### src/rtl/dmem_arbiter.sv
// -----------------------------------------------------------------------------
// dmem_arbiter
//
// Shares the single data_mem port between the pipeline MEM stage (requester 0,
// CPU) and a DMA/loader engine (requester 1, DMA).
//
// Ownership is held in a registered owner (NONE / CPU / DMA). Grants are
// combinational from that owner and the live request, so an owner that keeps
// requesting gets one transfer per cycle. A request seen while the owner is
// NONE costs one bubble cycle before it is granted. On contention the owners
// alternate. A locked DMA burst may keep the port, but only until the CPU has
// waited MAX_WAIT cycles; the burst is then pre-empted for one CPU transfer.
//
// Ports
//   clk             system clock, all state updates on the rising edge
//   rst             synchronous active-low reset; while low every output is 0
//   cpu_req_i       CPU access request (held with we/addr/wdata until granted)
//   cpu_we_i        CPU write enable
//   cpu_addr_i      CPU byte address
//   cpu_wdata_i     CPU write data
//   cpu_gnt_o       CPU access performed this cycle
//   cpu_rdata_o     CPU read data (0 when not granted)
//   cpu_stall_o     cpu_req_i & ~cpu_gnt_o, holds the pipeline MEM stage
//   dma_req_i       DMA access request (held until granted)
//   dma_lock_i      DMA asks to keep ownership for a burst
//   dma_we_i        DMA write enable
//   dma_addr_i      DMA byte address
//   dma_wdata_i     DMA write data
//   dma_gnt_o       DMA access performed this cycle
//   dma_rdata_o     DMA read data (0 when not granted)
//   mem_ce_o        data_mem chip enable
//   mem_we_o        data_mem write enable (write commits at the rising edge)
//   mem_addr_o      data_mem address
//   mem_wdata_o     data_mem write data
//   mem_rdata_i     data_mem combinational read data
//   conflict_cnt_o  saturating count of cycles with both requests high
// -----------------------------------------------------------------------------
module dmem_arbiter #(
    parameter int unsigned MAX_WAIT = 8,
    parameter int unsigned CNT_W    = 16
) (
    input  logic             clk,
    input  logic             rst,
    input  logic             cpu_req_i,
    input  logic             cpu_we_i,
    input  logic [31:0]      cpu_addr_i,
    input  logic [31:0]      cpu_wdata_i,
    output logic             cpu_gnt_o,
    output logic [31:0]      cpu_rdata_o,
    output logic             cpu_stall_o,
    input  logic             dma_req_i,
    input  logic             dma_lock_i,
    input  logic             dma_we_i,
    input  logic [31:0]      dma_addr_i,
    input  logic [31:0]      dma_wdata_i,
    output logic             dma_gnt_o,
    output logic [31:0]      dma_rdata_o,
    output logic             mem_ce_o,
    output logic             mem_we_o,
    output logic [31:0]      mem_addr_o,
    output logic [31:0]      mem_wdata_o,
    input  logic [31:0]      mem_rdata_i,
    output logic [CNT_W-1:0] conflict_cnt_o
);

    typedef enum logic [1:0] {
        OWN_NONE = 2'd0,
        OWN_CPU  = 2'd1,
        OWN_DMA  = 2'd2
    } owner_e;

    owner_e           owner_q, owner_d;
    logic             rr_q, rr_d;
    logic [7:0]       wait_q, wait_d;
    logic [CNT_W-1:0] conflict_q, conflict_d;

    logic             cpu_gnt_s;
    logic             dma_gnt_s;
    logic             both_req_s;
    logic             wait_expired_s;

    // Grants follow the registered owner; reset masks them so nothing
    // (in particular no write) reaches data_mem while rst is low.
    assign cpu_gnt_s  = rst & (owner_q == OWN_CPU) & cpu_req_i;
    assign dma_gnt_s  = rst & (owner_q == OWN_DMA) & dma_req_i;
    assign both_req_s = cpu_req_i & dma_req_i;

    // Pre-emption test is done one cycle ahead (wait+1) so the CPU is granted
    // on the cycle after it has waited MAX_WAIT cycles. 9 bits avoid overflow.
    assign wait_expired_s = (({1'b0, wait_q} + 9'd1) >= 9'(MAX_WAIT));

    // State register: owner, tie-break bit, CPU wait counter, conflict counter.
    always_ff @(posedge clk) begin
        if (!rst) begin
            owner_q    <= OWN_NONE;
            rr_q       <= 1'b0;
            wait_q     <= 8'd0;
            conflict_q <= '0;
        end else begin
            owner_q    <= owner_d;
            rr_q       <= rr_d;
            wait_q     <= wait_d;
            conflict_q <= conflict_d;
        end
    end

    // Next-owner selection. The rr tie-break applies only from NONE; an
    // existing owner is kept or handed over by the contention rules.
    always_comb begin
        owner_d = owner_q;
        if (both_req_s) begin
            case (owner_q)
                OWN_CPU: begin
                    owner_d = OWN_DMA;
                end
                OWN_DMA: begin
                    if (dma_lock_i && !wait_expired_s) begin
                        owner_d = OWN_DMA;
                    end else begin
                        owner_d = OWN_CPU;
                    end
                end
                default: begin
                    owner_d = rr_q ? OWN_DMA : OWN_CPU;
                end
            endcase
        end else if (cpu_req_i) begin
            owner_d = OWN_CPU;
        end else if (dma_req_i) begin
            owner_d = OWN_DMA;
        end else begin
            owner_d = OWN_NONE;
        end
    end

    // Tie-break bit, CPU wait counter and conflict counter updates.
    always_comb begin
        rr_d       = rr_q;
        wait_d     = 8'd0;
        conflict_d = conflict_q;

        // rr flips whenever contention moves the port to the other side.
        if (both_req_s && (owner_d != owner_q)) begin
            rr_d = ~rr_q;
        end else begin
            rr_d = rr_q;
        end

        if (cpu_req_i && !cpu_gnt_s) begin
            if (wait_q == 8'hFF) begin
                wait_d = 8'hFF;
            end else begin
                wait_d = wait_q + 8'd1;
            end
        end else begin
            wait_d = 8'd0;
        end

        if (both_req_s && (conflict_q != {CNT_W{1'b1}})) begin
            conflict_d = conflict_q + CNT_W'(1);
        end else begin
            conflict_d = conflict_q;
        end
    end

    // Output mux: memory port and read data follow the single active grant.
    always_comb begin
        cpu_gnt_o      = cpu_gnt_s;
        dma_gnt_o      = dma_gnt_s;
        cpu_stall_o    = rst & cpu_req_i & ~cpu_gnt_s;
        mem_ce_o       = 1'b0;
        mem_we_o       = 1'b0;
        mem_addr_o     = 32'd0;
        mem_wdata_o    = 32'd0;
        cpu_rdata_o    = 32'd0;
        dma_rdata_o    = 32'd0;
        conflict_cnt_o = '0;

        if (cpu_gnt_s) begin
            mem_ce_o    = 1'b1;
            mem_we_o    = cpu_we_i;
            mem_addr_o  = cpu_addr_i;
            mem_wdata_o = cpu_wdata_i;
            cpu_rdata_o = mem_rdata_i;
        end else if (dma_gnt_s) begin
            mem_ce_o    = 1'b1;
            mem_we_o    = dma_we_i;
            mem_addr_o  = dma_addr_i;
            mem_wdata_o = dma_wdata_i;
            dma_rdata_o = mem_rdata_i;
        end else begin
            mem_ce_o    = 1'b0;
        end

        if (rst) begin
            conflict_cnt_o = conflict_q;
        end else begin
            conflict_cnt_o = '0;
        end
    end

endmodule

### config.mk
export PLATFORM = ihp-sg13g2
export DESIGN_NAME = dmem_arbiter
export DESIGN_NICKNAME = d
export VERILOG_FILES = /design/src/rtl/dmem_arbiter.sv
export SDC_FILE = /design/constraint.sdc
export NUM_CORES = 1
export LEC_CHECK = 0
export BUFFER_PORTS_ARGS = -buffer_cell sg13g2_buf_1
export CAP_MARGIN = 20
export CORE_AREA = 18 18 129 132
export CTS_CLUSTER_SIZE = 7
export DETAILED_ROUTE_END_ITERATION = 10
export DIE_AREA = 0 0 147 150
export GPL_TIMING_DRIVEN = 1
export PLACE_DENSITY_LB_ADDON = 0.25
export SLEW_MARGIN = 0
export SYNTH_ARGS = -nofsm -noshare
export SYNTH_HDL_FRONTEND = slang
export SYNTH_SLANG_ARGS = --single-unit
### constraint.sdc
create_clock -name clk -period 1.2 [get_ports clk]
set_input_delay 0.06 -clock clk [delete_from_list [all_inputs] [get_ports clk]]
set_output_delay 0.06 -clock clk [all_outputs]
set_load 0.01 [all_outputs]
==> out/metrics.yaml <==
floorplanning:
  taps: 0
  die_width_um: 147
  die_h_um: 150
  die_area_um2: 22100
  io_pins: 316
  rows: 29
  start_util_pct: 36.4
  core_um2: 12100
yosys:
  yosysMostFrequentCell: "and2_1"
  netlist_area_um2: 4400
  synthesis.instances: 375
  ys_top_cells_by_area: "dfrbpq_1, and2_1, a22oi_1"
  yosys_warnings: 1
  synth.top_cell.area_share_pct: 30.1
  avgSynthCellArea_um2: 11.7
  synth_top_flop_cell: "dfrbpq_1"
  ys_seq_area_share_pct: 30.1
  synth-seq-cells: 27
  synth_top_cell_by_area: "dfrbpq_1"
  ys_top_cells_by_count: "and2_1, inv_1, a22oi_1, dfrbpq_1, nor2_1"
  synth_cell_types: 29
place:
  port_buffers: 315
  dpl-instance-area_um2: 7160
  dp_hpwl_um: 18700
  gp_congestion: 0.710
global_route:
  grt_pass1_wl_um: 29500
  top_usage_layer: "Metal2"
  grt_util_all_layers_pct: 12.2
  grt_max_degree: 9
  grt_pass1_vias: 3702
  use_metal2_pct: 30.0
  metal4_usage_pct: 0.753
  grt_overflow: 0
  grt_use_metal3_pct: 19.5
  grt_antenna_before_repair: 0
drt:
  dr_wl_metal4_um: 1130
  wl_metal3_um: 9880
  routed_wl_um: 21200
  vias: 4014
  drt_iter0_drc: 248
  wl_per_cell_um: 28.1
  vias_per_cell: 5.31
  drcViolationCount: 0
  drtPass1Iterations: 5
  drtAntennaViolNets: 0
  metal2_length_um: 10200
pwr:
  vdd_ir_drop_max_mv: 5.58
  power.density_nw_per_um2: 256
  p_total_uw: 1970
  p_leak_uw: 0.323
clock_network:
  clkTransAtPathRegs_ns: 0.05
  clock_latency_ns: 0.19
  cts_max_path_buffers: 2
  cts_buffers: 5
  cts_max_level: 2
  cts_tree: "built"
  cts_hold_buf: 0
  clkSinkCount: 27
  root_buffer: "buf_4"
final_layout:
  area_growth_pct: 75.1
  fin_nets: 924
  fin_area_um2: 7700
  num_antenna_cells: 0
  drive_above_1_share_pct: 12.8
worst_setup_path:
  startpoint_type: "register"
  cp_max_fo: 8
  path_class: "register to output pin"
  worstPathRequired_ns: 1.14
  cp-end-kind: "output pin"
  worstPathArrival_ns: 1.11
timing:
  maxSlewViolCount: 0
  finalCritPeriodShare_pct: 97.2
  period_needed_ns: 1.17
  max_slew.worst_pin.slew_ns: 0.236
  fanout_violations: 0
  slew_headroom_pct: 90.6
  setup_tns_ns: 0
  fmax_mhz: 858
  rsz0062_at_grt: "true"
  hold_violations: 0
  setup_viol: 0
  clock_skew_ns: 0.00303
status:
  status: "finished, final reports clean"
worst_hold_path:
  hold_path_class: "input port to register"
run:
  maxCapViolations: 0
-- final cells by class --
class	instances	area [um^2]
Clock buffer	5	72.6
Clock inverter	1	5.44
Fill cell	661	4400
Inverter	72	392
Multi-Input combinational cell	250	2500
Sequential cell	27	1330
Tie cell	27	196
Timing Repair Buffer	374	3210
-- registers in the layout, indices dropped and copies added (netlist names) --
signal and cells:
conflict_q 16, owner_q 2, rr_q 1, wait_q 8
-- where the power goes --
part | internal [uW] | switching [uW] | total [uW]
Sequential | 1230 | 8.03 | 1240
Clock | 157 | 187 | 344
Combinational | 192 | 194 | 386
-- cells by family (layout without fill, tap and decap cells) --
kind of cell    after synthesis  in the layout  share of synthesized area (%)
compound gates               85             85                           20.5
buf+inv                      97            452                           13.4
flops                        27             27                           30.1
other cells                   1             27                          0.165
simple gates                154            154                           32.3
xor+xnor                     11             11                           3.63
-- per-stage QoR --
| step | setup slack [ns] | std cells | util, % | hold WS [ns] |
|---|---|---|---|---|
| finish | 0.0339 | 756 | 63.6 | 0.0620 |
| global route | -0.0449 | 756 | 63.6 | 0.0608 |
| CTS | -0.00488 | 752 | 60.3 | 0.0504 |
| detailed placement | 0.0643 | 745 | 59.2 | 0.260 |
| global placement | 0.0837 | 745 | 59.2 | 0.265 |
| floorplan | 0.133 | 401 | - | 0.132 |
-- worst paths after layout --
check                         startpoint  slack, ns                          to  depth (start not counted)
max                owner_q[0]$_SDFF_PN0_       0.03                    mem_we_o                          8
min                            dma_req_i       0.06       owner_q[0]$_SDFF_PN0_                          2
max reg2reg  conflict_q[11]$_SDFFE_PN0P_       0.08  conflict_q[3]$_SDFFE_PN0P_                          6
min reg2reg         wait_q[0]$_SDFF_PN0_       0.32        wait_q[0]$_SDFF_PN0_                          1
-- critical path: stages (launching register included) --
cell and delay, ns:
dfrbpq_2 0.20, nand2b_2 0.12, nor2_2 0.07, buf_8 0.10, buf_4 0.11, buf_8 0.09, a22oi_1 0.07, inv_1 0.05
buf_2 0.10
-- what timing repair did --
action / 4_1_cts / 5_1_grt
pin swaps: 0 / 8
endpoints found under the setup margin: 81 / 108
gates cloned: 0 / 0
gates resized for setup: 16 / 90
setup buffers: 1 / 4
-- per-layer routing --
layer,vias up,part of all wire (%)
Metal5,-,0.16
Metal4,4,5.3
Metal3,181,47
Metal2,1832,48
Metal1,1997,-
-- placed cells by master (no fill, tap or decap) --
| master | instances |
|---|---|
| nor3_1 | 8 |
| xor2_1 | 3 |
| xnor2_1 | 8 |
| nor2_2 | 2 |
| nand2_1 | 7 |
| nand3_1 | 6 |
| buf_4 | 10 |
| nand4_1 | 6 |
| o21ai_1 | 5 |
| and4_1 | 2 |
| buf_2 | 54 |
| nand2b_2 | 2 |
| nand2b_1 | 4 |
| tiehi | 27 |
| dfrbpq_2 | 3 |
| and3_1 | 3 |
| nor2b_1 | 3 |
| nand2_2 | 1 |
| a21o_1 | 1 |
| dfrbpq_1 | 24 |
| or3_2 | 1 |
| a22oi_1 | 65 |
| buf_1 | 293 |
| a21oi_1 | 12 |
| inv_1 | 73 |
| nor4_2 | 2 |
| nor4_1 | 2 |
| nand3b_1 | 2 |
| and2_1 | 79 |
| a221oi_1 | 2 |
| nor2_1 | 21 |
| buf_8 | 22 |
| or2_1 | 3 |
Power figures use the tool's default switching activity.
